==> config.mk <==
export PLATFORM = asap7
export DESIGN_NAME = mem_arbiter
export DESIGN_NICKNAME = d
export VERILOG_FILES = /design/src/rtl/mem_arbiter.sv
export SDC_FILE = /design/constraint.sdc
export NUM_CORES = 1
export LEC_CHECK = 0
export ABC_CLOCK_PERIOD_IN_PS = 838
export BUFFER_PORTS_ARGS = -buffer_cell BUFx3_ASAP7_75t_R
export CAP_MARGIN = 10
export CORE_MARGIN = 0.5
export CORE_UTILIZATION = 45
export CORNER = WC
export CTS_CLUSTER_DIAMETER = 40
export DETAILED_ROUTE_END_ITERATION = 16
export GPL_ROUTABILITY_DRIVEN = 0
export PLACE_DENSITY = 0.75
export SETUP_SLACK_MARGIN = 30.0
export SLEW_MARGIN = 40
export SYNTH_ARGS = -nofsm -noshare
export SYNTH_HDL_FRONTEND = slang
export SYNTH_SLANG_ARGS = --single-unit
==> constraint.sdc <==
# times in ps, capacitances in fF
create_clock -name i_clk -period 838 [get_ports i_clk]
set_input_delay 125.7 -clock i_clk [delete_from_list [all_inputs] [get_ports i_clk]]
set_output_delay 125.7 -clock i_clk [all_outputs]
set_load 5 [all_outputs]
==> src/rtl/mem_arbiter.sv <==
// rtl/mem_arbiter.sv - two-to-one fetch/data arbiter in front of a single-port unified memory
// Data port has priority, bounded by a streak limit while a fetch waits; BUSY aborts after TIMEOUT cycles.
module mem_arbiter #(
  parameter int ADDR_W        = 32,
  parameter int DATA_W        = 32,
  parameter int DM_STREAK_MAX = 4,
  parameter int TIMEOUT       = 64
) (
  input  logic                i_clk,
  input  logic                i_rst,
  input  logic                i_if_req,
  input  logic [ADDR_W-1:0]   i_if_addr,
  output logic                o_if_ack,
  output logic [DATA_W-1:0]   o_if_rdata,
  input  logic                i_dm_req,
  input  logic                i_dm_we,
  input  logic [DATA_W/8-1:0] i_dm_be,
  input  logic [ADDR_W-1:0]   i_dm_addr,
  input  logic [DATA_W-1:0]   i_dm_wdata,
  output logic                o_dm_ack,
  output logic [DATA_W-1:0]   o_dm_rdata,
  output logic                o_err,
  output logic                o_mem_req,
  output logic                o_mem_we,
  output logic [DATA_W/8-1:0] o_mem_be,
  output logic [ADDR_W-1:0]   o_mem_addr,
  output logic [DATA_W-1:0]   o_mem_wdata,
  input  logic                i_mem_ack,
  input  logic [DATA_W-1:0]   i_mem_rdata
);
  localparam int BE_W = DATA_W / 8;
  localparam int SW   = $clog2(DM_STREAK_MAX + 1);
  localparam int TW   = $clog2(TIMEOUT);
  localparam logic [SW-1:0] STREAK_MAX = SW'(DM_STREAK_MAX);
  localparam logic [TW-1:0] TMO_LAST   = TW'(TIMEOUT - 1);

  typedef enum logic [1:0] {IDLE, BUSY, RESP} state_e;
  typedef enum logic {OWN_IF, OWN_DM} owner_e;

  state_e            state_q, state_d;
  owner_e            owner_q, owner_d;
  logic [SW-1:0]     streak_q, streak_d;
  logic [TW-1:0]     tmo_q, tmo_d;
  logic              mem_we_q, mem_we_d;
  logic [BE_W-1:0]   mem_be_q, mem_be_d;
  logic [ADDR_W-1:0] mem_addr_q, mem_addr_d;
  logic [DATA_W-1:0] mem_wdata_q, mem_wdata_d;
  logic [DATA_W-1:0] rdata_q, rdata_d;
  logic              err_q, err_d;
  logic              dm_wins;

  assign dm_wins = i_dm_req && (!i_if_req || (streak_q < STREAK_MAX));

  always_comb begin
    state_d     = state_q;
    owner_d     = owner_q;
    streak_d    = streak_q;
    tmo_d       = tmo_q;
    mem_we_d    = mem_we_q;
    mem_be_d    = mem_be_q;
    mem_addr_d  = mem_addr_q;
    mem_wdata_d = mem_wdata_q;
    rdata_d     = rdata_q;
    err_d       = err_q;
    case (state_q)
      IDLE: begin
        if (i_if_req || i_dm_req) begin
          state_d = BUSY;
          tmo_d   = '0;
          if (dm_wins) begin
            owner_d     = OWN_DM;
            mem_we_d    = i_dm_we;
            mem_be_d    = i_dm_be;
            mem_addr_d  = i_dm_addr;
            mem_wdata_d = i_dm_wdata;
            // Only grants that overtake a waiting fetch count toward the streak
            if (i_if_req && (streak_q != STREAK_MAX)) begin
              streak_d = streak_q + SW'(1);
            end
          end else begin
            owner_d     = OWN_IF;
            mem_we_d    = 1'b0;
            mem_be_d    = '1;
            mem_addr_d  = i_if_addr;
            mem_wdata_d = '0;
            streak_d    = '0;
          end
        end
      end
      BUSY: begin
        if (i_mem_ack) begin
          state_d = RESP;
          rdata_d = mem_we_q ? '0 : i_mem_rdata;
          err_d   = 1'b0;
        end else if (tmo_q == TMO_LAST) begin
          state_d = RESP;
          rdata_d = '0;
          err_d   = 1'b1;
        end else begin
          tmo_d = tmo_q + TW'(1);
        end
      end
      RESP:    state_d = IDLE;
      default: state_d = IDLE;
    endcase
  end

  always_ff @(posedge i_clk or posedge i_rst) begin
    if (i_rst) begin
      state_q     <= IDLE;
      owner_q     <= OWN_IF;
      streak_q    <= '0;
      tmo_q       <= '0;
      mem_we_q    <= 1'b0;
      mem_be_q    <= '0;
      mem_addr_q  <= '0;
      mem_wdata_q <= '0;
      rdata_q     <= '0;
      err_q       <= 1'b0;
    end else begin
      state_q     <= state_d;
      owner_q     <= owner_d;
      streak_q    <= streak_d;
      tmo_q       <= tmo_d;
      mem_we_q    <= mem_we_d;
      mem_be_q    <= mem_be_d;
      mem_addr_q  <= mem_addr_d;
      mem_wdata_q <= mem_wdata_d;
      rdata_q     <= rdata_d;
      err_q       <= err_d;
    end
  end

  // Every output decodes registered state only
  assign o_mem_req   = (state_q == BUSY);
  assign o_mem_we    = mem_we_q;
  assign o_mem_be    = mem_be_q;
  assign o_mem_addr  = mem_addr_q;
  assign o_mem_wdata = mem_wdata_q;
  assign o_if_ack    = (state_q == RESP) && (owner_q == OWN_IF);
  assign o_dm_ack    = (state_q == RESP) && (owner_q == OWN_DM);
  assign o_err       = (state_q == RESP) && err_q;
  assign o_if_rdata  = o_if_ack ? rdata_q : '0;
  assign o_dm_rdata  = o_dm_ack ? rdata_q : '0;

endmodule

### Word-level counts from Yosys, hierarchy flattened

Index checks and enable logic that the tools add are counted.

* add/sub/neg operators: 2
* $lt $le $gt $ge: 1
* eq/ne operators: 9
* mux-type cells: 22
* bitwise logic cells: 1
* reductions and logical operators: 16

Operator list (number)
* $mux 32: 7
* $mux 6: 3
* $pmux 6 s2: 1
* $add 6x1->6 const B: 1
* $eq 6x6->1 const B: 1
* $mux 2: 3
* $mux 3: 2
* $ne 2x2->1 const B: 3
* $reduce_and 2->1: 3
* $logic_and 1x1->1: 5
* $mux 1: 4
* $mux 4: 1
* $pmux 2 s2: 1
* $reduce_and 4->1: 1
* $reduce_bool 2->1: 2
* $add 3x1->3 const B: 1
* $lt 3x3->1 const B: 1
* $ne 3x1->1 const B: 1
* $ne 3x3->1 const B: 1
* $reduce_and 3->1: 1
* $eq 2x1->1 const B: 1
* $eq 2x2->1 const B: 1
* $logic_not 2->1: 1
* $logic_or 1x1->1: 2
* other kinds (3): 3

* register bits: 114
* input bits: 138
* output and inout port bits: 137

### Longest topological paths before layout

Gate-level depths: netlist of run 1.

* word-level depth: 5
* gate-level depth with buffers: 6

### Least setup slack after synthesis of run 1

OpenSTA, ideal clock, no wires.

* path type: reg-to-output
* start point: register state_q[0]
* end point: output port o_dm_rdata[10]
* arrival time: 342.7 ps
* required time: 712.3 ps
* setup slack: 369.6 ps
* stages on the path, launching flop included: 6
* path buffers: 2
* cells stage by stage: DFFASRHQNx1 INVx1 OR3x1 BUFx2 BUFx2 NOR2x1

* cells in the longest elaborated chain, start to end: 3

RTL lines
* start: declaration: RTL line 40 `state_e state_q, state_d;`
* start signal: assignment: RTL line 121 `state_q <= state_d;`
* $eq 2x2->1: RTL line 141 `assign o_dm_ack = (state_q == RESP) && (owner_q == OWN_DM);`
* $logic_and 1x1->1: RTL line 141
* $mux 32: RTL line 144 `assign o_dm_rdata = o_dm_ack ? rdata_q : '0;`
* end: declaration: RTL line 21 `output logic [DATA_W-1:0] o_dm_rdata,`

Every way passes these cells.

### Worst setup path in the final report of run 1

* start point: register state_q[0]
* end point: output port o_if_rdata[21]

* cells in the longest elaborated chain, start to end: 3

RTL lines
* $eq 2x2->1: RTL line 140 `assign o_if_ack = (state_q == RESP) && (owner_q == OWN_IF);`
* $logic_and 1x1->1: RTL line 140
* $mux 32: RTL line 143 `assign o_if_rdata = o_if_ack ? rdata_q : '0;`
* end: declaration: RTL line 14 `output logic [DATA_W-1:0] o_if_rdata,`

Every way passes these cells.

==> results.py, run 1 <==
metrics = {
    "outcome": {
        "status": "finished clean",
    },
    "timing": {
        "relSlewSlack_pct": 45.5,
        "hold_viol_final": 0,
        "fin_worst_skew_ps": 7.12,
        "layout_min_cycle_time_ps": 694,
        "tightest_slew_ps": 174,
        "fmax_mhz": 1440,
        "finalSetupTns_ps": 0,
        "finalSetupViolCount": 0,
        "slew_viol_final": 0,
        "fin_crit_sh_pct": 82.8,
        "rsz0062_at_grt": "false",
        "hold_ws_ps": 15.1,
    },
    "power": {
        "p_clk_share_pct": 20.5,
        "swShare_pct": 38.0,
        "ir_worst_vdd_uv": 1970,
        "p_seq_share_pct": 32.9,
        "p_switching_w": 0.000284,
        "p_leak_nw": 1390,
        "pwr-share-comb_pct": 46.6,
        "p_int_w": 0.000462,
        "power_density_nw_per_um2": 6130,
    },
    "global_route": {
        "grt_pass1_wl_mm": 3.18,
        "grt_pass1_vias": 6549,
        "grt_max_degree": 68,
        "grt_overflow": 0,
        "grt_use_total_pct": 10.9,
    },
    "clock_network": {
        "clockRootBuffer": "BUFx4",
        "clkLatencyLatePin_ps": 120,
        "cts-resized-gates": 0,
        "cts_sinks": 114,
        "cts_hold_buf": 0,
        "cts_setup_buffers": 0,
        "cts_buffer_depth": 2,
        "tritoncts": "done",
        "cts_max_level": 4,
        "cts_made_buffers": 17,
        "cts.clk_slew.worst_paths_ps": 21,
    },
    "routing": {
        "drt-initial-drc-count": 263,
        "final_antenna_net_count": 0,
        "drc": 0,
        "wl_mm": 1.99,
        "avgViaCountPerCell": 6.37,
        "drt_pass1_iterations": 4,
        "wl_per_cell_um": 1.82,
        "via_count": 6961,
    },
    "worst_setup_path": {
        "worstPathArrival_ps": 568,
        "crit_slowest_cell": "DFFASRHQNx1",
        "path_buf_inv": 3,
        "cpPeakStageDelay_ps": 118,
        "path_max_fanout": 24,
        "crit_chain": "INVx1 > OR3x1 > BUFx5 > NOR2x1 > BUFx3",
        "critPathKind": "reg2out",
        "critPathLaunchType": "register",
        "worstPathRequired_ps": 712,
        "path_depth": 5,
        "reg2reg_depth": 9,
        "critPathCaptureType": "output port",
        "crit_family": "buffers and inverters",
    },
    "final_layout": {
        "mostFrequentLayoutCells": "BUFx3 (275), INVx1 (124), DFFASRHQNx1 (114), TIEHIx1 (114), NOR2x1 (67)",
        "n_antenna_cell": 0,
        "fin_util_pct": 63.9,
        "area_growth_pct": 39.6,
        "nNetsFinal": 1117,
        "drive_above_1_share_pct": 43.6,
        "layout_commonest_cell": "BUFx3",
        "n_fill_cell": 1021,
    },
    "synthesis": {
        "synth_cells": 631,
        "ys_seq_area_share_pct": 49.4,
        "avgSynthCellArea_um2": 0.139,
        "synth_top_area_share_pct": 49.4,
        "netlist_area_um2": 87.4,
        "ys_types": 28,
        "yosys_warnings": 1,
        "synth-seq-cells": 114,
        "yosysTopAreaCell": "DFFASRHQNx1",
        "yosys-top-cells-area": "DFFASRHQNx1 (49%), NOR2x1 (6.7%), INVx1 (6.3%), BUFx2 (6.0%), AO22x2 (5.0%)",
    },
    "placed_design": {
        "hpwl_mm": 1.46,
        "port_buffers": 274,
    },
    "floorplanning": {
        "io_pins": 275,
        "die_y_um": 14.9,
        "core_um2": 191,
        "row_count": 51,
        "initial_utilization_pct": 45.7,
        "dieArea_um2": 223,
        "die-width_um": 14.9,
    },
    "flow_run": {
        "cap_violations": 0,
    },
    "worst_hold_path": {
        "min_path_type": "in2async",
    },
}
kinds of logic after synthesis:
| kind of cell | synth area share (%) |
|---|---|
| buf+inv | 13.7 |
| simple gates | 12.6 |
| flops | 49.4 |
| compound gates | 24.2 |
| other cells | 0.0500 |
through the flow:
stage	setup slack, ps	total power, W	cells	cell area, µm²
CTS	142	0.000740	1082	120
floorplan	174	0.000516	744	92.4
global placement	282	0.000582	1050	114
detailed placement	273	0.000585	1052	114
global route	115	0.000773	1092	122
finish	144	0.000747	1092	122
synthesized netlist by cell type, drive strengths merged:
| cell | number |
|---|---|
| OA21 | 37 |
| TIEHI | 1 |
| NAND2 | 34 |
| AND3 | 6 |
| AOI22 | 4 |
| DFFASRHQN | 114 |
| AO22 | 32 |
| OR2 | 2 |
| AOI21 | 1 |
| INV | 127 |
| BUF | 79 |
| AO221 | 1 |
| AND4 | 4 |
| OA33 | 1 |
| OR3 | 3 |
| OR4 | 1 |
| OAI21 | 5 |
| AND2 | 2 |
| NOR2 | 67 |
| OA211 | 32 |
| OR5 | 4 |
| AO21 | 41 |
| AO32 | 33 |
power groups by stage:
stage	registers (W)	logic (W)	clock network [W]
2_1_floorplan	0.000242	0.000274	0
3_3_place_gp	0.000248	0.000334	0
3_5_place_dp	0.000248	0.000337	0
4_1_cts	0.000246	0.000338	0.000155
5_1_grt	0.000250	0.000363	0.000160
6_report	0.000246	0.000348	0.000153
state kept, by name, indices dropped and copies added (netlist names):
signal / cells
o_mem_addr: 32
owner_q: 1
streak_q: 3
o_mem_we: 1
state_q: 2
err_q: 1
tmo_q: 6
rdata_q: 32
o_mem_wdata: 32
o_mem_be: 4
layout make-up:
type	instances	area (µm²)	area share (%)
multi-input cells	310	32.2	26.4
inverters	127	5.63	4.61
repair buffers	295	27.5	22.5
clock buffers	30	5.54	4.54
flip-flops and latches	114	43.2	35.4
tie cells	114	4.99	4.09
well taps	102	2.97	2.44
path summary, 6_finish.rpt:
check                             from  slack (ps)              end
max reg2reg                 state_q[1]         291   o_mem_addr[26]
min in group i_clk          i_dm_be[0]          33      o_mem_be[0]
max                         state_q[0]         144   o_if_rdata[21]
min                              i_rst          15      rdata_q[22]
min reg2reg                o_mem_be[1]          83      o_mem_be[1]
max in group asynchronous        i_rst         630  o_mem_wdata[10]
layer usage:
layer / global-route usage [%] / wire length [µm]
M6: 0 / 0
M3: 19.3 / 901
M2: 25.2 / 742
M7: 0 / 0
M5: 4.16 / 100
M4: 5.59 / 248
No activity file was read; power rests on OpenSTA's default activity.
==> run 2: changes to the inputs <==
--- a/config.mk
+++ b/config.mk
@@ -5,7 +5,7 @@
 export SDC_FILE = /design/constraint.sdc
 export NUM_CORES = 1
 export LEC_CHECK = 0
-export ABC_CLOCK_PERIOD_IN_PS = 838
+export ABC_CLOCK_PERIOD_IN_PS = 700
 export BUFFER_PORTS_ARGS = -buffer_cell BUFx3_ASAP7_75t_R
 export CAP_MARGIN = 10
 export CORE_MARGIN = 0.5
==> constraint.sdc (replaced) <==
# times in ps, capacitances in fF
create_clock -name i_clk -period 700 [get_ports i_clk]
set_input_delay 105 -clock i_clk [delete_from_list [all_inputs] [get_ports i_clk]]
set_output_delay 105 -clock i_clk [all_outputs]
set_load 5 [all_outputs]
==> results.py, run 2 (same netlist as run 1, synthesis figures left out) <==
metrics = {
    "timing": {
        "fmax_mhz": 1570,
        "finalSetupViolCount": 0,
        "rsz0062_at_grt": "false",
        "finalSetupTns_ps": 0,
        "tightest_slew_ps": 184,
        "slew_viol_final": 0,
        "relSlewSlack_pct": 42.5,
        "hold_viol_final": 0,
        "fin_crit_sh_pct": 91.3,
        "layout_min_cycle_time_ps": 639,
        "fin_worst_skew_ps": 7.44,
    },
    "clock_network": {
        "clockRootBuffer": "BUFx4",
        "cts.clk_slew.worst_paths_ps": 20,
        "cts_made_buffers": 17,
        "tritoncts": "done",
        "cts_buffer_depth": 2,
        "cts_max_level": 4,
        "cts_setup_buffers": 0,
        "cts_sinks": 114,
        "clkLatencyLatePin_ps": 121,
        "cts-resized-gates": 0,
        "cts_hold_buf": 0,
    },
    "routing": {
        "m3WireLength_um": 890,
        "wl_m2_um": 743,
        "via_count": 7011,
        "avgViaCountPerCell": 6.40,
        "drt_pass1_iterations": 4,
        "wl_per_cell_um": 1.83,
        "wl_mm": 2.00,
        "route.m4.wl_um": 275,
        "drt-initial-drc-count": 160,
        "drc": 0,
        "final_antenna_net_count": 0,
    },
    "worst_setup_path": {
        "worstPathArrival_ps": 534,
        "critPathKind": "reg2out",
        "reg2reg_depth": 6,
        "worstPathRequired_ps": 595,
        "cpPeakStageDelay_ps": 111,
        "crit_slowest_cell": "DFFASRHQNx1",
        "crit_start": "state_q[0]",
        "r2r_start": "state_q[0]",
        "cpMostUsedCell": "BUFx3",
        "crit_chain": "INVx1 > OR3x1 > BUFx3 > BUFx6f > BUFx12 > NOR2x1 > BUFx3",
        "path_max_fanout": 14,
        "critPathLaunchType": "register",
        "critPathCaptureType": "output port",
    },
    "outcome": {
        "status": "finished clean",
    },
    "placed_design": {
        "hpwl_mm": 1.45,
        "port_buffers": 274,
        "post_dp_cell_area_um2": 114,
    },
    "worst_hold_path": {
        "min_path_cells": 3,
        "min_path_type": "in2reg",
        "min-delay-start": "i_dm_be[3]",
    },
    "final_layout": {
        "n_antenna_cell": 0,
        "n_fill_cell": 1048,
        "fin_util_pct": 63.4,
        "drive_above_1_share_pct": 43.8,
        "mostFrequentLayoutCells": "BUFx3 (279), INVx1 (124), DFFASRHQNx1 (114), TIEHIx1 (114), NOR2x1 (67)",
        "area_growth_pct": 38.5,
        "nNetsFinal": 1118,
        "fin_area_um2": 121,
        "layout_commonest_cell": "BUFx3",
    },
    "power": {
        "p_seq_share_pct": 33.3,
        "p_switching_w": 0.000344,
        "p_leak_nw": 1370,
        "swShare_pct": 39.1,
        "p_clk_share_pct": 19.9,
        "pwr-share-comb_pct": 46.8,
        "ir_worst_vdd_uv": 2250,
        "p_int_w": 0.000535,
        "power_density_nw_per_um2": 7270,
    },
    "global_route": {
        "grt_pass1_vias": 6613,
        "grt_max_degree": 66,
        "grt_use_total_pct": 11.1,
        "grt_overflow": 0,
        "grt_pass1_wl_mm": 3.24,
    },
    "floorplanning": {
        "die-width_um": 14.9,
        "dieArea_um2": 223,
        "initial_utilization_pct": 45.7,
        "core_um2": 191,
        "io_pins": 275,
        "row_count": 51,
        "die_y_um": 14.9,
    },
    "flow_run": {
        "cap_violations": 0,
    },
}
## run 2: cell types whose count changed in the layout (fill, tap and decap cells not counted), moves of 2 or more
cell,previous run,this run
BUFx5,3,0
INVx4,1,4
BUFx16f,2,0
BUFx10,23,19
BUFx2,8,10
INVx3,0,3
BUFx3,275,279
## run 2: metal layers
metal / up-vias / share of wire, % / global-route usage (%)
M7: - / 0 / 0
M6: 0 / 0 / 0
M5: 0 / 4.7 / 3.76
M4: 129 / 14 / 5.96
M3: 533 / 44 / 19.2
M2: 3711 / 37 / 26.4
M1: 2638 / - / -
## run 2: layout make-up
class / instances / area [µm²] / area share (%)
Multi-Input combinational cell: 310 / 32.2 / 26.6
Tie cell: 114 / 4.99 / 4.12
Inverter: 127 / 5.63 / 4.65
Clock buffer: 26 / 4.83 / 3.99
Tap cell: 102 / 2.97 / 2.46
Clock inverter: 6 / 0.481 / 0.397
Timing Repair Buffer: 296 / 26.8 / 22.1
Sequential cell: 114 / 43.2 / 35.7
## run 2: path summary, 6_finish.rpt
check	to	slack [ps]
setup / recovery	o_dm_rdata[25]	61
max in group asynchronous	o_mem_wdata[4]	556
setup reg to reg	rdata_q[30]	211
hold / removal	o_mem_be[3]	11
hold reg to reg	o_mem_be[3]	83
min in group asynchronous	rdata_q[22]	12
## run 2: stage by stage
| step | hold slack [ps] | power, W | setup WS, ps | instances |
|---|---|---|---|---|
| final | 11.3 | 0.000881 | 61.0 | 1095 |
| after global placement | 82.9 | 0.000699 | 213 | 1054 |
| after floorplan | 80.3 | 0.000617 | 56.7 | 744 |
| after global routing | 4.27 | 0.000911 | 36.3 | 1095 |
| after detailed placement | 84.0 | 0.000704 | 207 | 1056 |
| after CTS | 8.27 | 0.000880 | 77.0 | 1088 |
## run 2: power groups by stage
stage               clock, W  combinational [W]  sequential (W)
detailed placement         0           0.000407        0.000296
global placement           0           0.000403        0.000297
floorplan                  0           0.000328        0.000289
finish              0.000175           0.000412        0.000293
CTS                 0.000177           0.000409        0.000294
global route        0.000183           0.000430        0.000298
## run 2: worst max-delay path, delay by kind of cell (launching register included)
kind | cells | cell delay [ps]
and+or+nand+nor | 2 | 69
DFF | 1 | 111
buffers and inverters | 5 | 227
